This run uses the ASAP7 PDK with modified .lib files. The gates' delay, capacitance and power values were changed, so the results differ from those of the original ASAP7. The other PDK files (.lef, .gds, wire RC) are unchanged.

==> src/rtl/bulb_sequencer.sv <==
// bulb_sequencer: debounced three-bulb controller with break-before-make gaps and a chase mode.
module bulb_sequencer #(
  parameter int DEBOUNCE_CYCLES = 16,
  parameter int GAP_CYCLES      = 4,
  parameter int CHASE_CYCLES    = 50
) (
  input  logic clk,
  input  logic rst,
  input  logic S,
  input  logic S1,
  input  logic S2,
  output logic B1,
  output logic B2,
  output logic B3,
  output logic gap_active,
  output logic chase_active
);
  localparam int DW = $clog2(DEBOUNCE_CYCLES + 1);
  localparam int GW = $clog2(GAP_CYCLES + 1);
  localparam int CW = $clog2(CHASE_CYCLES + 1);
  typedef enum logic [1:0] {OFF, LIT, GAP, CHASE} state_e;
  state_e        state_q;
  logic [2:0]    meta_q, sync_q, filt_q;
  logic [DW-1:0] db_cnt_q [3];
  logic [GW-1:0] gap_cnt_q;
  logic [CW-1:0] chase_cnt_q;
  logic [2:0]    bulbs_q;
  logic          gap_q, chase_q;
  logic          tgt_none, tgt_chase;
  logic [2:0]    tgt_bulb;
  // Bit 2 carries S, bit 1 S1, bit 0 S2; bulbs are {B1,B2,B3}.
  always_ff @(posedge clk) begin
    if (rst) begin
      meta_q <= '0;
      sync_q <= '0;
      filt_q <= '0;
      for (int i = 0; i < 3; i++) db_cnt_q[i] <= '0;
    end else begin
      meta_q <= {S, S1, S2};
      sync_q <= meta_q;
      for (int i = 0; i < 3; i++)
        if (sync_q[i] == filt_q[i]) db_cnt_q[i] <= '0;
        else if (db_cnt_q[i] == DW'(DEBOUNCE_CYCLES - 1)) begin
          filt_q[i]   <= sync_q[i];
          db_cnt_q[i] <= '0;
        end else db_cnt_q[i] <= db_cnt_q[i] + DW'(1);
    end
  end
  assign tgt_none  = !filt_q[2];
  assign tgt_chase = &filt_q;
  assign tgt_bulb  = (tgt_none || tgt_chase) ? 3'b000 :
                     filt_q[1] ? 3'b100 : filt_q[0] ? 3'b010 : 3'b001;
  always_ff @(posedge clk) begin
    if (rst) begin
      state_q     <= OFF;
      bulbs_q     <= '0;
      gap_q       <= 1'b0;
      chase_q     <= 1'b0;
      gap_cnt_q   <= '0;
      chase_cnt_q <= '0;
    end else begin
      case (state_q)
        OFF:
          if (tgt_chase) begin
            state_q     <= CHASE;
            bulbs_q     <= 3'b100;
            chase_q     <= 1'b1;
            chase_cnt_q <= '0;
          end else if (!tgt_none) begin
            state_q <= LIT;
            bulbs_q <= tgt_bulb;
          end
        LIT:
          if (tgt_none) begin
            state_q <= OFF;
            bulbs_q <= '0;
          end else if (tgt_bulb != bulbs_q) begin
            state_q   <= GAP;
            bulbs_q   <= '0;
            gap_q     <= 1'b1;
            gap_cnt_q <= '0;
          end
        GAP:
          if (tgt_none) begin
            state_q   <= OFF;
            gap_q     <= 1'b0;
            gap_cnt_q <= '0;
          end else if (gap_cnt_q == GW'(GAP_CYCLES - 1)) begin
            state_q     <= tgt_chase ? CHASE : LIT;
            bulbs_q     <= tgt_chase ? 3'b100 : tgt_bulb;
            chase_q     <= tgt_chase;
            gap_q       <= 1'b0;
            gap_cnt_q   <= '0;
            chase_cnt_q <= '0;
          end else gap_cnt_q <= gap_cnt_q + GW'(1);
        CHASE:
          if (tgt_none) begin
            state_q     <= OFF;
            bulbs_q     <= '0;
            chase_q     <= 1'b0;
            chase_cnt_q <= '0;
          end else if (!tgt_chase) begin
            state_q     <= GAP;
            bulbs_q     <= '0;
            chase_q     <= 1'b0;
            gap_q       <= 1'b1;
            gap_cnt_q   <= '0;
            chase_cnt_q <= '0;
          end else if (chase_cnt_q == CW'(CHASE_CYCLES - 1)) begin
            bulbs_q     <= {bulbs_q[0], bulbs_q[2:1]};
            chase_cnt_q <= '0;
          end else chase_cnt_q <= chase_cnt_q + CW'(1);
        default: state_q <= OFF;
      endcase
    end
  end
  assign {B1, B2, B3}  = bulbs_q;
  assign gap_active    = gap_q;
  assign chase_active  = chase_q;
endmodule

==> config.mk <==
export PLATFORM = asap7
export DESIGN_NAME = bulb_sequencer
export DESIGN_NICKNAME = d
export VERILOG_FILES = /design/src/rtl/bulb_sequencer.sv
export SDC_FILE = /design/constraint.sdc
export NUM_CORES = 1
export LEC_CHECK = 0
export ABC_AREA = 0
export BC_NLDM_LIB_FILES = /design/modified/asap7sc7p5t_AO_RVT_FF_nldm_211120.lib /design/modified/asap7sc7p5t_INVBUF_RVT_FF_nldm_220122.lib /design/modified/asap7sc7p5t_OA_RVT_FF_nldm_211120.lib /design/modified/asap7sc7p5t_SIMPLE_RVT_FF_nldm_211120.lib /design/modified/asap7sc7p5t_SEQ_RVT_FF_nldm_220123.lib
export BUFFER_PORTS_ARGS = -buffer_cell BUFx2_ASAP7_75t_R
export CAP_MARGIN = 5
export CORE_ASPECT_RATIO = 0.75
export CORE_MARGIN = 0.5
export CORE_UTILIZATION = 55
export CORNER = BC
export DETAILED_ROUTE_END_ITERATION = 6
export GPL_ROUTABILITY_DRIVEN = 1
export HOLD_SLACK_MARGIN = 15.0
export PLACE_DENSITY = 0.75
export SETUP_SLACK_MARGIN = 50.0
export SLEW_MARGIN = 10
export SYNTH_ARGS = -nofsm -noshare
export SYNTH_HDL_FRONTEND = slang
export SYNTH_SLANG_ARGS = --single-unit
==> constraint.sdc <==
# times in ps, capacitances in fF
create_clock -name clk -period 260 [get_ports clk]
set_input_delay 13 -clock clk [delete_from_list [all_inputs] [get_ports clk]]
set_output_delay 13 -clock clk [all_outputs]
set_load 0.5 [all_outputs]
==> asap7_excerpts/config.mk <==
# From asap7/config.mk (excerpt)
# The design's config.mk overrides what is set with ?=.
export DONT_USE_CELLS          = *x1p*_ASAP7* *xp*_ASAP7*
export DONT_USE_CELLS          += SDF* ICG*
export IO_PLACER_H             ?= M4
export IO_PLACER_V             ?= M5
export PLACE_DENSITY ?= 0.60
export MIN_ROUTING_LAYER       ?= M2
export MIN_CLK_ROUTING_LAYER   ?= M4
export MAX_ROUTING_LAYER       ?= M7
==> asap7_excerpts/tech.lef <==
# From asap7/lef/asap7_tech_1x_201209.lef (excerpt)
LAYER M1
  TYPE ROUTING ;
  DIRECTION VERTICAL ;
  PITCH 0.036 ;
  WIDTH 0.018 ;
END M1
LAYER M2
  TYPE ROUTING ;
  DIRECTION HORIZONTAL ;
  WIDTH 0.018 ;
  PITCH 0.045 0.036 ;
END M2
LAYER M3
  TYPE ROUTING ;
  DIRECTION VERTICAL ;
  PITCH 0.036 ;
  WIDTH 0.018 ;
END M3
LAYER M4
  TYPE ROUTING ;
  DIRECTION HORIZONTAL ;
  PITCH 0.048 ;
  WIDTH 0.024 ;
END M4
LAYER M5
  TYPE ROUTING ;
  DIRECTION VERTICAL ;
  PITCH 0.048 ;
  WIDTH 0.024 ;
END M5
LAYER M6
  TYPE ROUTING ;
  DIRECTION HORIZONTAL ;
  PITCH 0.064 ;
  WIDTH 0.032 ;
END M6
LAYER M7
  TYPE ROUTING ;
  DIRECTION VERTICAL ;
  PITCH 0.064 ;
  WIDTH 0.032 ;
  TYPE ROUTING ;
  DIRECTION VERTICAL ;
END M7
# From asap7/lef/asap7sc7p5t_28_R_1x_220121a.lef (excerpt)
SITE asap7sc7p5t
  CLASS CORE ;
  SIZE 0.054 BY 0.270 ;
END asap7sc7p5t
==> asap7_excerpts/setRC.tcl <==
# From asap7/setRC.tcl (excerpt)
# kohm/um and fF/um, for estimates until the routed wires are extracted.
set_layer_rc -layer M2 -resistance 4.62311E-02 -capacitance 1.84542E-01
set_layer_rc -layer M3 -resistance 3.63251E-02 -capacitance 1.53955E-01
set_layer_rc -layer M4 -resistance 2.03083E-02 -capacitance 1.89434E-01
set_layer_rc -layer M5 -resistance 1.93005E-02 -capacitance 1.71593E-01
set_layer_rc -layer M6 -resistance 1.18619E-02 -capacitance 1.76146E-01
set_layer_rc -layer M7 -resistance 1.25311E-02 -capacitance 1.47030E-01
set_wire_rc -signal -resistance 3.23151E-02 -capacitance 1.73323E-01
set_wire_rc -clock -resistance 5.13971E-02 -capacitance 1.44549E-01
==> asap7_excerpts/modified/cells.lib <==
/* Modified .lib (not the original ASAP7 values) */
/* Excerpt of the modified library that the flow read. It holds, for a selection of cell families,
   the type with the most total area after synthesis (run 1). It also covers part of the worst setup
   path after synthesis (run 1). Delay tables are given for some arcs of that path, cut to the rows
   and columns near its slews and loads. Of an arc's conditions, only those that set its delay on
   the path are kept. The other tables are samples, cut to their first index points. All files have
   the units and conditions of the first. Other cells, attributes and tables are omitted. */
/* /design/modified/asap7sc7p5t_AO_RVT_FF_nldm_211120.lib (modified) */
library (asap7sc7p5t_AO_RVT_FF_nldm_211120) {
  delay_model : table_lookup;
  capacitive_load_unit (1,ff);
  leakage_power_unit : "1pW";
  time_unit : "1ps";
  voltage_unit : "1V";
  nom_voltage : 0.77;
  lu_table_template (delay_template_7x7_x1) {
    variable_1 : input_net_transition;
    variable_2 : total_output_net_capacitance;
  }
  cell (AO21x1_ASAP7_75t_R) {
    area : 0.08748;
    leakage_power () {
      value : 56.5904;
    }
    pin (Y) {
      direction : output;
      function : "(A1 * A2) + (B)";
    }
    pin (A1) {
      direction : input;
      capacitance : 0.657208;
    }
    pin (A2) {
      direction : input;
      capacitance : 0.672223;
    }
    pin (B) {
      direction : input;
      capacitance : 0.672531;
    }
  }
  cell (AO22x2_ASAP7_75t_R) {
    area : 0.1458;
    pin (Y) {
      direction : output;
      function : "(A1 * A2) + (B1 * B2)";
      timing () {
        related_pin : "B1";
        timing_sense : positive_unate;
        timing_type : combinational;
        when : "(!A1 * A2 * B2)";
        cell_fall (delay_template_7x7_x1) {
          index_1 ("10, 20, 40");
          index_2 ("1.44, 2.88");
          values ( \
            "18.0272, 20.2735", \
            "20.8704, 23.1019", \
            "25.764, 28.0505" \
          );
        }
      }
    }
    pin (A1) {
      direction : input;
      capacitance : 0.607066;
    }
    pin (A2) {
      direction : input;
      capacitance : 0.65979;
    }
    pin (B1) {
      direction : input;
      capacitance : 0.645944;
    }
    pin (B2) {
      direction : input;
      capacitance : 0.687692;
    }
  }
}
/* /design/modified/asap7sc7p5t_INVBUF_RVT_FF_nldm_220122.lib (modified) */
library (asap7sc7p5t_INVBUF_RVT_FF_nldm_211120) {
  lu_table_template (delay_template_7x7_x1) {
    variable_1 : input_net_transition;
    variable_2 : total_output_net_capacitance;
  }
  cell (BUFx2_ASAP7_75t_R) {
    area : 0.0729;
    leakage_power () {
      value : 35.6612;
    }
    pin (Y) {
      direction : output;
      function : "A";
    }
    pin (A) {
      direction : input;
      capacitance : 0.588583;
    }
  }
  cell (BUFx6f_ASAP7_75t_R) {
    area : 0.1458;
    pin (Y) {
      direction : output;
      function : "A";
      timing () {
        related_pin : "A";
        timing_sense : positive_unate;
        timing_type : combinational;
        cell_fall (delay_template_7x7_x1) {
          index_1 ("5, 10, 20");
          index_2 ("2.88, 5.76, 11.52");
          values ( \
            "13.8779, 15.8187, 19.0801", \
            "15.9045, 17.8311, 21.1166", \
            "19.5643, 21.5208, 24.7461" \
          );
        }
      }
    }
    pin (A) {
      direction : input;
      capacitance : 1.35982;
    }
  }
  cell (INVx1_ASAP7_75t_R) {
    area : 0.04374;
    leakage_power () {
      value : 14.6773;
    }
    pin (Y) {
      direction : output;
      function : "!A";
      timing () {
        related_pin : "A";
        timing_sense : negative_unate;
        timing_type : combinational;
        cell_rise (delay_template_7x7_x1) {
          index_1 ("5, 10");
          index_2 ("0.72, 1.44");
          values ( \
            "4.01549, 5.54232", \
            "5.15819, 6.84248" \
          );
        }
      }
    }
    pin (A) {
      direction : input;
      capacitance : 0.663205;
    }
  }
}
/* /design/modified/asap7sc7p5t_OA_RVT_FF_nldm_211120.lib (modified) */
library (asap7sc7p5t_OA_RVT_FF_nldm_211120) {
  lu_table_template (delay_template_7x7_x1) {
    variable_1 : input_net_transition;
    variable_2 : total_output_net_capacitance;
  }
  power_lut_template (power_template_7x7_x1) {
    variable_1 : input_transition_time;
    variable_2 : total_output_net_capacitance;
  }
  cell (OA211x2_ASAP7_75t_R) {
    area : 0.11664;
    pin (Y) {
      direction : output;
      function : "(A1 * B * C) + (A2 * B * C)";
      timing () {
        related_pin : "B";
        timing_sense : positive_unate;
        timing_type : combinational;
        when : "(A1 * !A2 * C)";
        cell_rise (delay_template_7x7_x1) {
          index_1 ("10, 20");
          index_2 ("1.44, 2.88");
          values ( \
            "22.475, 25.5489", \
            "24.7596, 27.834" \
          );
        }
      }
    }
    pin (A1) {
      direction : input;
      capacitance : 0.784691;
    }
    pin (A2) {
      direction : input;
      capacitance : 0.827108;
    }
    pin (B) {
      direction : input;
      capacitance : 0.633675;
    }
    pin (C) {
      direction : input;
      capacitance : 0.648528;
    }
  }
  cell (OAI21x1_ASAP7_75t_R) {
    area : 0.11664;
    leakage_power () {
      value : 52.1975;
    }
    pin (Y) {
      direction : output;
      function : "(!A1 * !A2) + (!B)";
      internal_power () {
        related_pin : "B";
        when : "(!A1 * A2)";
        rise_power (power_template_7x7_x1) {
          index_1 ("5, 10, 20");
          index_2 ("0.72, 1.44, 2.88");
          values ( \
            "0.802512, 0.81803, 0.839612", \
            "0.783922, 0.793285, 0.81307", \
            "0.784144, 0.79125, 0.798653" \
          );
        }
      }
    }
    pin (A1) {
      direction : input;
      capacitance : 1.79685;
    }
    pin (A2) {
      direction : input;
      capacitance : 1.56443;
    }
    pin (B) {
      direction : input;
      capacitance : 1.99939;
    }
  }
}
/* /design/modified/asap7sc7p5t_SIMPLE_RVT_FF_nldm_211120.lib (modified) */
library (asap7sc7p5t_SIMPLE_RVT_FF_nldm_250407) {
  lu_table_template (delay_template_7x7) {
    variable_1 : input_net_transition;
    variable_2 : total_output_net_capacitance;
  }
  power_lut_template (power_template_7x7) {
    variable_1 : input_transition_time;
    variable_2 : total_output_net_capacitance;
  }
  cell (AND3x1_ASAP7_75t_R) {
    area : 0.08748;
    cell_leakage_power : 30.9515;
    leakage_power () {
      value : 30.9515;
    }
    pin (Y) {
      direction : output;
      function : "(A * B * C)";
      timing () {
        related_pin : "A";
        timing_sense : positive_unate;
        timing_type : combinational;
        cell_rise (delay_template_7x7) {
          index_1 ("5, 10, 20");
          index_2 ("0.72, 1.44");
          values ( \
            "15.2327, 17.7084", \
            "16.4471, 18.909", \
            "18.8543, 21.3291" \
          );
        }
      }
      internal_power () {
        related_pin : "C";
        rise_power (power_template_7x7) {
          index_1 ("5, 10");
          index_2 ("0.72, 1.44");
          values ( \
            "0.597506, 0.613732", \
            "0.579888, 0.595939" \
          );
        }
      }
    }
    pin (A) {
      direction : input;
      capacitance : 0.940784;
    }
    pin (B) {
      direction : input;
      capacitance : 0.881924;
    }
    pin (C) {
      direction : input;
      capacitance : 0.9294;
    }
  }
  cell (NAND2x1_ASAP7_75t_R) {
    area : 0.08748;
    cell_leakage_power : 36.5114;
    leakage_power () {
      value : 36.5114;
    }
    pin (Y) {
      direction : output;
      function : "(!A) + (!B)";
      timing () {
        related_pin : "B";
        timing_sense : negative_unate;
        timing_type : combinational;
        cell_rise (delay_template_7x7) {
          index_1 ("20, 40, 80");
          index_2 ("0.72, 1.44");
          values ( \
            "10.0462, 12.84", \
            "13.3297, 16.99", \
            "18.2496, 23.0692" \
          );
        }
      }
    }
    pin (A) {
      direction : input;
      capacitance : 1.11135;
    }
    pin (B) {
      direction : input;
      capacitance : 1.11297;
    }
  }
  cell (NOR2x1_ASAP7_75t_R) {
    area : 0.08748;
    cell_leakage_power : 29.3587;
    leakage_power () {
      value : 29.3587;
    }
    pin (Y) {
      direction : output;
      function : "(!A * !B)";
      timing () {
        related_pin : "A";
        timing_sense : negative_unate;
        timing_type : combinational;
        cell_rise (delay_template_7x7) {
          index_1 ("5, 10, 20");
          index_2 ("0.72, 1.44");
          values ( \
            "5.56019, 7.10824", \
            "6.55892, 8.15638", \
            "7.8456, 9.75021" \
          );
        }
      }
    }
    pin (A) {
      direction : input;
      capacitance : 1.42717;
    }
    pin (B) {
      direction : input;
      capacitance : 1.44649;
    }
  }
  cell (OR2x6_ASAP7_75t_R) {
    area : 0.17496;
    pin (Y) {
      direction : output;
      function : "(A) + (B)";
      timing () {
        related_pin : "A";
        timing_sense : positive_unate;
        timing_type : combinational;
        cell_fall (delay_template_7x7) {
          index_1 ("10, 20");
          index_2 ("2.88, 5.76");
          values ( \
            "22.3344, 24.6341", \
            "25.9002, 28.1838" \
          );
        }
      }
    }
    pin (A) {
      direction : input;
      capacitance : 1.26877;
    }
    pin (B) {
      direction : input;
      capacitance : 1.26336;
    }
  }
  cell (OR3x1_ASAP7_75t_R) {
    area : 0.08748;
    cell_leakage_power : 34.2191;
    leakage_power () {
      value : 34.2191;
    }
    pin (Y) {
      direction : output;
      function : "(A) + (B) + (C)";
    }
    pin (A) {
      direction : input;
      capacitance : 0.745212;
    }
    pin (B) {
      direction : input;
      capacitance : 0.699033;
    }
    pin (C) {
      direction : input;
      capacitance : 0.736746;
    }
  }
  cell (OR5x1_ASAP7_75t_R) {
    area : 0.11664;
    pin (Y) {
      direction : output;
      function : "(A) + (B) + (C) + (D) + (E)";
      timing () {
        related_pin : "E";
        timing_sense : positive_unate;
        timing_type : combinational;
        cell_fall (delay_template_7x7) {
          index_1 ("10, 20, 40");
          index_2 ("1.44, 2.88, 5.76");
          values ( \
            "40.4827, 46.3679, 56.0516", \
            "42.1435, 48.0206, 57.6898", \
            "44.871, 50.7541, 60.4593" \
          );
        }
      }
    }
    pin (A) {
      direction : input;
      capacitance : 0.646768;
    }
    pin (B) {
      direction : input;
      capacitance : 0.595625;
    }
    pin (C) {
      direction : input;
      capacitance : 0.59334;
    }
    pin (D) {
      direction : input;
      capacitance : 0.593803;
    }
    pin (E) {
      direction : input;
      capacitance : 0.64028;
    }
  }
  cell (XOR2x2_ASAP7_75t_R) {
    area : 0.16038;
    cell_leakage_power : 83.5916;
    leakage_power () {
      value : 83.5916;
    }
    pin (Y) {
      direction : output;
      function : "(A * !B) + (!A * B)";
      timing () {
        related_pin : "A";
        timing_sense : non_unate;
        timing_type : combinational;
        cell_rise (delay_template_7x7) {
          index_1 ("5, 10, 20");
          index_2 ("1.44, 2.88");
          values ( \
            "22.2974, 24.7928", \
            "23.7137, 26.2132", \
            "26.177, 28.6785" \
          );
        }
      }
    }
    pin (A) {
      direction : input;
      capacitance : 1.1452;
    }
    pin (B) {
      direction : input;
      capacitance : 1.244;
    }
  }
}
/* /design/modified/asap7sc7p5t_SEQ_RVT_FF_nldm_220123.lib (modified) */
library (asap7sc7p5t_SEQ_RVT_FF_nldm_220123) {
  lu_table_template (delay_template_7x7) {
    variable_1 : input_net_transition;
    variable_2 : total_output_net_capacitance;
  }
  power_lut_template (passive_power_template_7x1) {
    variable_1 : input_transition_time;
  }
  cell (DFFHQNx1_ASAP7_75t_R) {
    area : 0.2916;
    leakage_power () {
      value : 78.363;
    }
    pin (QN) {
      direction : output;
      function : "IQN";
      timing () {
        related_pin : "CLK";
        timing_sense : non_unate;
        timing_type : rising_edge;
        cell_fall (delay_template_7x7) {
          index_1 ("5, 10");
          index_2 ("0.72, 1.44");
          values ( \
            "28.9989, 32.2101", \
            "30.3714, 33.5854" \
          );
        }
      }
    }
    pin (CLK) {
      direction : input;
      capacitance : 0.720374;
      internal_power () {
        when : "(!D * !QN)";
        fall_power (passive_power_template_7x1) {
          index_1 ("5, 10");
          values ( \
            "0.868626, 0.861615" \
          );
        }
      }
    }
    pin (D) {
      direction : input;
      capacitance : 0.857463;
    }
    ff (IQN,IQNN) {
      clocked_on : "CLK";
      next_state : "!D";
    }
  }
}
The following results are with the modified .lib, not the original.
* The excerpt's cells in the synthesized netlist (run 1)
** Instances and area
- DFFHQNx1 :: count 40, area 11.664 um^2
- AND3x1 :: count 21, area 1.837 um^2
- OAI21x1 :: count 12, area 1.400 um^2
- OR3x1 :: count 15, area 1.312 um^2
- XOR2x2 :: count 7, area 1.123 um^2
- AO21x1 :: count 12, area 1.050 um^2
- INVx1 :: count 23, area 1.006 um^2
- NAND2x1 :: count 11, area 0.962 um^2
- NOR2x1 :: count 9, area 0.787 um^2
- BUFx2 :: count 7, area 0.510 um^2
- BUFx6f :: count 3, area 0.437 um^2
- OA211x2 :: count 3, area 0.350 um^2
- OR5x1 :: count 2, area 0.233 um^2
- OR2x6 :: count 1, area 0.175 um^2
- AO22x2 :: count 1, area 0.146 um^2
- types not in the excerpt (12) :: count 45, area 4.666 um^2
- all cells :: count 212, area 27.658 um^2

* Slew, load and delay along the worst setup path after synthesis (run 1)
No wires, ideal clock.
** Launch
- Kind :: flip-flop to flip-flop
- Launch clock arrival :: 0.0 ps
** Arcs
- DFFHQNx1 :: timing arc CLK->QN, transitions rise->fall, input transition 0.0 ps, output load 1.36 fF, cell delay 30.5 ps, output arrival 30.5 ps
- BUFx6f :: timing arc A->Y, transitions fall->fall, input transition 15.1 ps, output load 9.33 fF, cell delay 21.7 ps, output arrival 52.2 ps
- OR2x6 :: timing arc A->Y, transitions fall->fall, input transition 13.7 ps, output load 4.92 fF, cell delay 25.3 ps, output arrival 77.5 ps
- OR3x1 :: timing arc C->Y, transitions fall->fall, input transition 11.3 ps, output load 1.30 fF, cell delay 26.1 ps, output arrival 103.6 ps
- AO22x2 :: timing arc B1->Y, transitions fall->fall, input transition 13.5 ps, output load 1.36 fF, cell delay 18.9 ps, output arrival 122.5 ps
- BUFx6f :: timing arc A->Y, transitions fall->fall, input transition 7.5 ps, output load 8.26 fF, cell delay 18.2 ps, output arrival 140.7 ps
- OR5x1 :: timing arc E->Y, transitions fall->fall, input transition 12.4 ps, output load 1.98 fF, cell delay 43.1 ps, output arrival 183.8 ps
- NAND2x1 :: timing arc B->Y, transitions fall->rise, input transition 20.8 ps, output load 0.63 fF, cell delay 9.8 ps, output arrival 193.7 ps
- OA211x2 :: timing arc B->Y, transitions rise->rise, input transition 12.3 ps, output load 0.86 fF, cell delay 21.8 ps, output arrival 215.4 ps
** End of the path
- Arrival time :: 215.4 ps
- Required time :: 246.2 ps
- Setup slack :: 30.8 ps

The following results are with the modified .lib, not the original.
==> results.toml, run 1 <==
[synthesis]
synthCells = 212
post-synth-top-area-cell = "DFFHQNx1"
synth.net_count = 217
synth-seq-cells = 40
synth_cell_types = 27
syn_area_um2 = 27.66
yosys.area.top_type_share = 0.4217
syn_area_per_cell_um2 = 0.1305
ys_seq_area_frac = 0.4217
synth_area_leaders = "DFFHQNx1 (42%), AND3x1 (6.6%), OAI21x1 (5.1%)"
yosys_warnings = 1

[global_routing]
grt_max_degree = 18
grt_pass1_wl_um = 735
overflow = 0
grtUsageTotal = 0.08779
grt_pass1_vias = 1721

[drt]
wl_m4_um = 45
route.m3.wl_um = 208
drt_iter0_markers = 35
firstDrtPassIters = 4
wirelength_um = 440
wl_m2_um = 177
top_layer_used = "M5"
drtAntennaViolNets = 0
vias = 1934
drc_errors = 0
wl_per_cell_um = 1.522
viasPerCell = 6.692

[timing]
setup_slack_ps = 50.75
fin_crit_ps = 209.2
tns_ps = 0
max_freq_ghz = 4.779
skew_ps = 4.707
hold-worst-slack_ps = 17.68
slew_viol_final = 0
tightest_slew_ps = 87.73
grt_setup_unrepaired = "true"
post-route-period-util = 0.8048
finalHoldViolCount = 0
max-slew-margin-rel = 0.7258
finalSetupViolations = 0

[clock_network]
clk_pin_slew_ps = 38
clock_latency_ps = 51
cts-root-buf = "BUFx2"
cts_sinks = 40
clockBufferDepth = 2
htreeDepth = 2
cts_made_buffers = 5
cts_tree = "built"

[floorplan]
die_area_um2 = 65.61
core_um2 = 48.11
die_y_um = 7.141
start_util = 0.5748
pin_count = 10
die-width_um = 9.188
num_rows = 22

[critical_path]
r2r_cells = 7
crit_fanout = 8
crit_arrival_ps = 249
cp-end-kind = "flop"
r2r-start = "filt_q[1]$_SDFFE_PP0P_"
critPathKind = "reg -> reg"
cp_common_cell = "OR3x1"
crit_slowest_cell = "DFFHQNx1"
start_kind = "flop"
rrSetupSlack_ps = 51
worstPathCellList = "BUFx6f, NAND2x1, OR3x1, AO21x1, OA211x2, OR3x1, OAI21x1"
startpoint = "filt_q[1]$_SDFFE_PP0P_"
required_ps = 299
cpPeakStageDelay_ps = 44

[finish]
num_antenna_cells = 0
syn2layout_area_growth_pct = 15.08
multi_input_area_um2 = 14.06
layoutNonFillerInstCount = 289
final_common_cell = "DFFHQNx1"
nets = 250
layout_common_cells = "DFFHQNx1 (38), BUFx2 (26), INVx1 (23)"
layout.area.seq_um2 = 11.69
drive_gt1_frac = 0.3510
fillers = 244

[placement]
pre_cts_ws_ps = 38.27
gp_routability_congestion = 0.5291
io_buffers = 9
dp.cells = 259
place_hpwl_um = 296.5

[power_and_ir_drop]
power_density_nw_per_um2 = 16190
power_leakage_nw = 11.10
p_total_w = 0.0005152
irDropWorstVdd_v = 0.005586

[min_path]
hold_class = "in -> reg"
holdPathStages = 5
worstHoldStart = "S1"

[outcome]
status = "finished clean"

[job]
maxCapViolations = 0
## layout make-up
type | count | share of cell area
Timing Repair Buffer | 36 | 0.09299
Inverter | 23 | 0.03161
Clock buffer | 7 | 0.02611
Sequential cell | 40 | 0.3674
Tap cell | 44 | 0.04031
Multi-Input combinational cell | 139 | 0.4416
## power breakdown
part | switching (W) | total, W | internal, W
logic | 0.00000870 | 0.0000209 | 0.0000122
registers | 0.00000204 | 0.000279 | 0.000277
clock network | 0.0000920 | 0.000215 | 0.000123
total | 0.000103 | 0.000515 | 0.000412
## synthesized netlist by cell type
library cell and number:
AO21x2 1, NAND2x1 11, INVx1 23, AO21x1 12, OR2x6 1, XOR2x2 7, NAND3x1 1, OR2x2 7
AOI21x1 8, AND2x2 12, OR3x1 15, AOI211x1 1, AND3x1 21, OA21x2 6, OR5x1 2, OA22x2 1
NOR2x1 9, BUFx6f 3, BUFx2 7, DFFHQNx1 40, AND4x1 1, AOI22x1 1, OR4x2 1, OA211x2 3
OR4x1 5, OAI21x1 12, AO22x2 1
## path summary, 6_finish.rpt
path                        endpoint
min reg2reg     sync_q[0]$_SDFF_PP0_
max reg2reg  bulbs_q[1]$_SDFFE_PP0P_
min             meta_q[1]$_SDFF_PP0_
max          bulbs_q[1]$_SDFFE_PP0P_
## layer usage
| metal | up-vias | global-route usage |
|---|---|---|
| M1 | 777 | - |
| M2 | 1039 | 0.2026 |
| M3 | 103 | 0.1660 |
| M4 | 15 | 0.03499 |
| M5 | 0 | 0.02592 |
| M6 | 0 | 0 |
| M7 | - | 0 |
## per-stage QoR
stage	instance area, µm²	util
floorplan	27.66	-
global placement	29.00	0.6027
detailed placement	29.00	0.6027
CTS	31.33	0.6512
global route	31.83	0.6615
finish	31.83	0.6615
## flip-flops by register name, indices dropped and copies added, names as in the netlist
name and cells:
gap_active 1, gap_cnt_q 3, bulbs_q 3, db_cnt_q 15, meta_q 3, chase_cnt_q 6, state_q 2, filt_q 3
chase_active 1, sync_q 3
## logic make-up (layout without fill, tap and decap cells)
kind of cell           Yosys count  count (layout)  synth area share
AO/OA/AOI/OAI                   46              46            0.1829
XOR/XNOR                         7               7           0.04059
buffers and inverters           33              66           0.07064
flip-flops                      40              40            0.4217
AND/OR/NAND/NOR                 86              86            0.2841
## worst max-delay path: cells and delay by family (launching register included)
| kind | cells | cell delay [ps] |
|---|---|---|
| buf+inv | 1 | 22 |
| flops | 1 | 44 |
| compound gates | 3 | 60 |
| simple gates | 3 | 70 |
## timing repair
item                                    4_1_cts  5_1_grt
gates resized for setup                       5        2
pin swaps                                     3        6
hold endpoints to repair                     13        0
hold buffers                                 12        0
setup buffers                                 6        5
endpoints found under the setup margin        6        5
Note: power is estimated with default switching activity, not from simulation.
==> run 2: changes to the inputs <==
Clock period 260 ps to 203 ps, I/O delays scaled along.
The following results are with the modified .lib, not the original.
==> run 2 against run 1 <==
The flow now finishes with violations (setup timing). Final cell count rose by 13%. Final area up 13%. Sequential share of layout area shrank 4.0 points. Largest cell class unchanged.
==> results.toml, run 2 (synthesis results as in run 1) <==
[finish]
syn2layout_area_growth_pct = 29.63
final_common_cell = "BUFx3"
top_register = "db_cnt_q"
largest_reg_flops = 15
design_area_um2 = 35.85
drive_gt1_frac = 0.4629
reg_top3 = "db_cnt_q x15, chase_cnt_q x6"
utilization = 0.7452
nets = 287
num_antenna_cells = 0
fillers = 241
layout_common_cells = "BUFx3 (39), DFFHQNx1 (35), BUFx2 (30)"

[power_and_ir_drop]
power_density_nw_per_um2 = 19440
irDropWorstVdd_v = 0.01086
p_total_w = 0.0006969
power_leakage_nw = 13.95

[timing]
finalHoldViolCount = 0
max_freq_ghz = 4.784
finalSetupViolations = 8
post-route-period-util = 1.030
max-slew-margin-rel = 0.7048
grt_setup_unrepaired = "true"
slew_viol_final = 0
tightest_slew_ps = 94.45
skew_ps = 5.366
setup_slack_ps = -6.016
fin_crit_ps = 209.0
tns_ps = -21.89

[min_path]
holdPathStages = 5
worstHoldStart = "rst"
hold_class = "in -> reg"
holdPathEnd = "filt_q[1]$_SDFFE_PP0P_"

[clock_network]
cts_made_buffers = 5
cts_sinks = 40
clockBufferDepth = 2
htreeDepth = 2
cts-root-buf = "BUFx2"
clock_latency_ps = 53
clk_pin_slew_ps = 44
cts_tree = "built"

[critical_path]
crit_arrival_ps = 250
rrSetupSlack_ps = -6
crit_fanout = 5
required_ps = 244
cp-end-kind = "flop"
critical_path.reg2reg.endpoint = "bulbs_q[1]$_SDFFE_PP0P_"
r2r_cells = 6
start_kind = "flop"
critPathKind = "reg -> reg"
r2r-start = "filt_q[1]$_SDFFE_PP0P_"

[drt]
route.m3.wl_um = 251
wl_m2_um = 200
firstDrtPassIters = 2
wl_m4_um = 38
viasPerCell = 6.346
vias = 2075
wirelength_um = 502
drt_iter0_markers = 40
drtAntennaViolNets = 0
drc_errors = 0
wl_per_cell_um = 1.535

[global_routing]
grtUsageTotal = 0.09174
grt_pass1_wl_um = 764
grt_pass1_vias = 1856
grt_max_degree = 18
overflow = 0

[floorplan]
die-width_um = 9.188
num_rows = 22
die_area_um2 = 65.61
start_util = 0.5748
die_y_um = 7.141
core_um2 = 48.11
pin_count = 10

[placement]
gp_routability_congestion = 0.6137
placed_area_um2 = 30.11
place_hpwl_um = 326.6
io_buffers = 9
pre_cts_ws_ps = -0.09395

[job]
maxCapViolations = 0

[outcome]
failed_checks = "setup timing"
status = "finished with violations"
[run 2: cell count changes in the layout (fill, tap and decap cells not counted), sizes merged]
cell  before  now
INV       23   25
BUF       43   79
[run 2: how the worst max path moves through the flow]
| stage | from | to | slack [ps] | depth (start not counted) |
|---|---|---|---|---|
| after detailed placement | filt_q[2]$_SDFFE_PP0P_ | bulbs_q[1]$_SDFFE_PP0P_ | -0.09 | 7 |
| after floorplan | filt_q[1]$_SDFFE_PP0P_ | bulbs_q[0]$_SDFFE_PP0P_ | -26 | 7 |
| after global routing | filt_q[1]$_SDFFE_PP0P_ | bulbs_q[1]$_SDFFE_PP0P_ | -10 | 6 |
| after CTS | filt_q[0]$_SDFFE_PP0P_ | bulbs_q[0]$_SDFFE_PP0P_ | -6 | 8 |
| final | filt_q[1]$_SDFFE_PP0P_ | bulbs_q[1]$_SDFFE_PP0P_ | -6 | 6 |
| after global placement | filt_q[1]$_SDFFE_PP0P_ | bulbs_q[0]$_SDFFE_PP0P_ | 3 | 7 |
[run 2: area by class of cell]
cell class                 count  area [µm²]  area share
timing repair buffer          73       6.546      0.1826
tap                           44       1.283     0.03579
inverter                      23       1.050     0.02928
sequential                    40       11.74      0.3274
clock buffer                   6      0.8019     0.02237
clock inverter                 2      0.1895    0.005287
multi-input combinational    139       14.24      0.3973
[run 2: metal layers]
metal | part of all wire | GRT usage
M7 | 0 | 0
M6 | 0 | 0
M5 | 0.024 | 0.03342
M4 | 0.076 | 0.02701
M3 | 0.50 | 0.1866
M2 | 0.40 | 0.2003
[run 2: through the flow]
stage	std cells	hold WS [ps]
CTS	302	19.03
global placement	270	27.17
global route	327	19.31
floorplan	212	12.96
detailed placement	270	27.08
finish	327	20.74
[run 2: worst max-delay path, cell delays in order, from the launching register on]
cell and delay [ps]:
DFFHQNx1 44, OR2x6 28, OR4x2 35, AO21x2 18, OA211x2 33, OR3x1 30, OAI21x1 9
[run 2: power by group]
group	switching [W]	leakage, nW	internal [W]
Sequential	0.00000185	3.54	0.000355
Combinational	0.0000129	10.1	0.0000200
Clock	0.000135	0.342	0.000171
Total	0.000150	14.0	0.000547
[run 2: what timing repair did]
action                                  4_1_cts  5_1_grt
endpoints found under the setup margin       19       19
setup buffers                                 8       25
gates cloned                                  0        0
gates resized for setup                       9       15
hold buffers                                 16        0
pin swaps                                    13       13
hold endpoints to repair                     15        0
==> run 3: changes to the inputs <==
Settings changed: MAX_ROUTING_LAYER from default to M5, SLEW_MARGIN 10 to 20.
The following results are with the modified .lib, not the original.
==> run 3 against run 2 <==
The flow still finishes with violations (setup timing). Final cell count down 0.61%. Non-clock buffer count is 2 lower. Flip-flop and latch count unchanged. Wire length increased by 2.2%. Fmax fell by 0.74%. Count of clock-buffer cells in the layout unchanged. Final area fell by 0.16%. Sequential power is essentially flat.
==> results.toml, run 3 (synthesis results as in run 1) <==
[outcome]
status = "finished with violations"
failed_checks = "setup timing"

[critical_path]
required_ps = 244
cp-end-kind = "flop"
critPathKind = "reg -> reg"
crit_slowest_cell = "DFFHQNx1"
start_kind = "flop"
crit_arrival_ps = 252
cpPeakStageDelay_ps = 45
crit_family = "simple AND/OR/NAND/NOR gates"
cp_num_buf_inv = 0
worstPathCellList = "OR2x6, OR4x2, AO21x2, OA211x2, OR3x1, OAI21x1"
crit_fanout = 4

[timing]
finalHoldViolCount = 0
fin_crit_ps = 210.6
finalSetupViolations = 8
slew_viol_final = 0
grt_setup_unrepaired = "true"
tns_ps = -29.37
skew_ps = 5.903
max_freq_ghz = 4.749
setup_slack_ps = -7.574
post-route-period-util = 1.037
max-slew-margin-rel = 0.6913
tightest_slew_ps = 98.79

[placement]
pre_cts_ws_ps = -1.610
dp.cells = 269
gp_routability_congestion = 0.6396
placed_area_um2 = 30.02
io_buffers = 9
place_hpwl_um = 320.4

[job]
maxCapViolations = 0

[power_and_ir_drop]
clock_power_share = 0.439
switching_share = 0.2148
power_leakage_nw = 13.99
switchingPower_w = 0.0001496
internal_power_w = 0.0005467
p_total_w = 0.0006963
irDropWorstVdd_v = 0.01113
pwr-share-comb = 0.048
power_density_nw_per_um2 = 19450
seqPwrFrac = 0.513

[floorplan]
die_area_um2 = 65.61
start_util = 0.5748
die_y_um = 7.141
num_rows = 22
pin_count = 10
die-width_um = 9.188
core_um2 = 48.11

[clock_network]
cts_tree = "built"
cts_made_buffers = 5
cts_sinks = 40
clock_latency_ps = 53
htreeDepth = 2
clk_pin_slew_ps = 44
clockBufferDepth = 2
cts-root-buf = "BUFx2"

[drt]
firstDrtPassIters = 2
drtAntennaViolNets = 0
drc_errors = 0
wl_per_cell_um = 1.578
viasPerCell = 6.366
wirelength_um = 513
drt_iter0_markers = 7
vias = 2069

[finish]
drive_gt1_frac = 0.4520
multi_input_area_um2 = 14.30
num_antenna_cells = 0
syn2layout_area_growth_pct = 29.42
layout.area.seq_um2 = 11.72
fillers = 229
nets = 285
layoutNonFillerInstCount = 325
layout_common_cells = "BUFx3 (37), DFFHQNx1 (36), BUFx2 (29)"
design_area_um2 = 35.79
final_common_cell = "BUFx3"
largest_reg_flops = 15
reg_top3 = "db_cnt_q x15, chase_cnt_q x6"
top_register = "db_cnt_q"

[global_routing]
grt_max_degree = 18
overflow = 0
grt_pass1_wl_um = 788
grt_pass1_vias = 1893
grtUsageTotal = 0.1228

[min_path]
hold_class = "in -> reg"
run 3: cell types whose count changed in the layout (fill, tap and decap cells not counted), sizes merged:
cell / change
BUF: -2
run 3: per-layer routing:
| layer | global-route usage | wire length [µm] |
|---|---|---|
| M2 | 0.2096 | 207 |
| M3 | 0.1966 | 259 |
| M4 | 0.02762 | 35 |
| M5 | 0.02456 | 10 |
| M6 | - | 0 |
| M7 | - | 0 |
run 3: path summary, 6_finish.rpt:
kind | startpoint | slack, ps | endpoint | cells after the start
worst max-delay path | filt_q[0]$_SDFFE_PP0P_ | -8 | bulbs_q[1]$_SDFFE_PP0P_ | 6
worst min-delay path | rst | 21 | sync_q[1]$_SDFF_PP0_ | 5
worst max register to register | filt_q[0]$_SDFFE_PP0P_ | -8 | bulbs_q[1]$_SDFFE_PP0P_ | 6
worst min register to register | meta_q[1]$_SDFF_PP0_ | 32 | sync_q[1]$_SDFF_PP0_ | 1
run 3: layout make-up:
| cell class | instances | share of cell area |
|---|---|---|
| flip-flops and latches | 40 | 0.3275 |
| repair buffers | 71 | 0.1800 |
| inverters | 23 | 0.02933 |
| well taps | 44 | 0.03585 |
| clock buffers | 6 | 0.02240 |
| clock inverters | 2 | 0.005295 |
| multi-input cells | 139 | 0.3996 |
run 3: stage by stage:
step,hold slack (ps),utilization
after floorplan,12.96,-
after global placement,27.19,0.6239
after detailed placement,27.21,0.6239
after CTS,19.42,0.6991
after global routing,19.29,0.7439
final,20.66,0.7439
run 3: power by group through the flow:
stage / combinational [W] / sequential, W / clock (W)
after floorplan: 0.0000173 / 0.000370 / 0
after detailed placement: 0.0000204 / 0.000370 / 0
after CTS: 0.0000309 / 0.000357 / 0.000306
after global routing: 0.0000340 / 0.000358 / 0.000314
after global placement: 0.0000203 / 0.000370 / 0
final: 0.0000332 / 0.000357 / 0.000306
run 3: worst register-to-register path, stage delays in order (launching register included):
cell	delay, ps
DFFHQNx1	45
OR2x6	27
OR4x2	35
AO21x2	19
OA211x2	34
OR3x1	31
OAI21x1	9
run 3: repair_timing:
item	CTS	global route
hold buffers	15	0
hold endpoints to repair	15	0
setup buffers	14	19
endpoints found under the setup margin	19	26
pin swaps	12	15
resized for setup	12	14
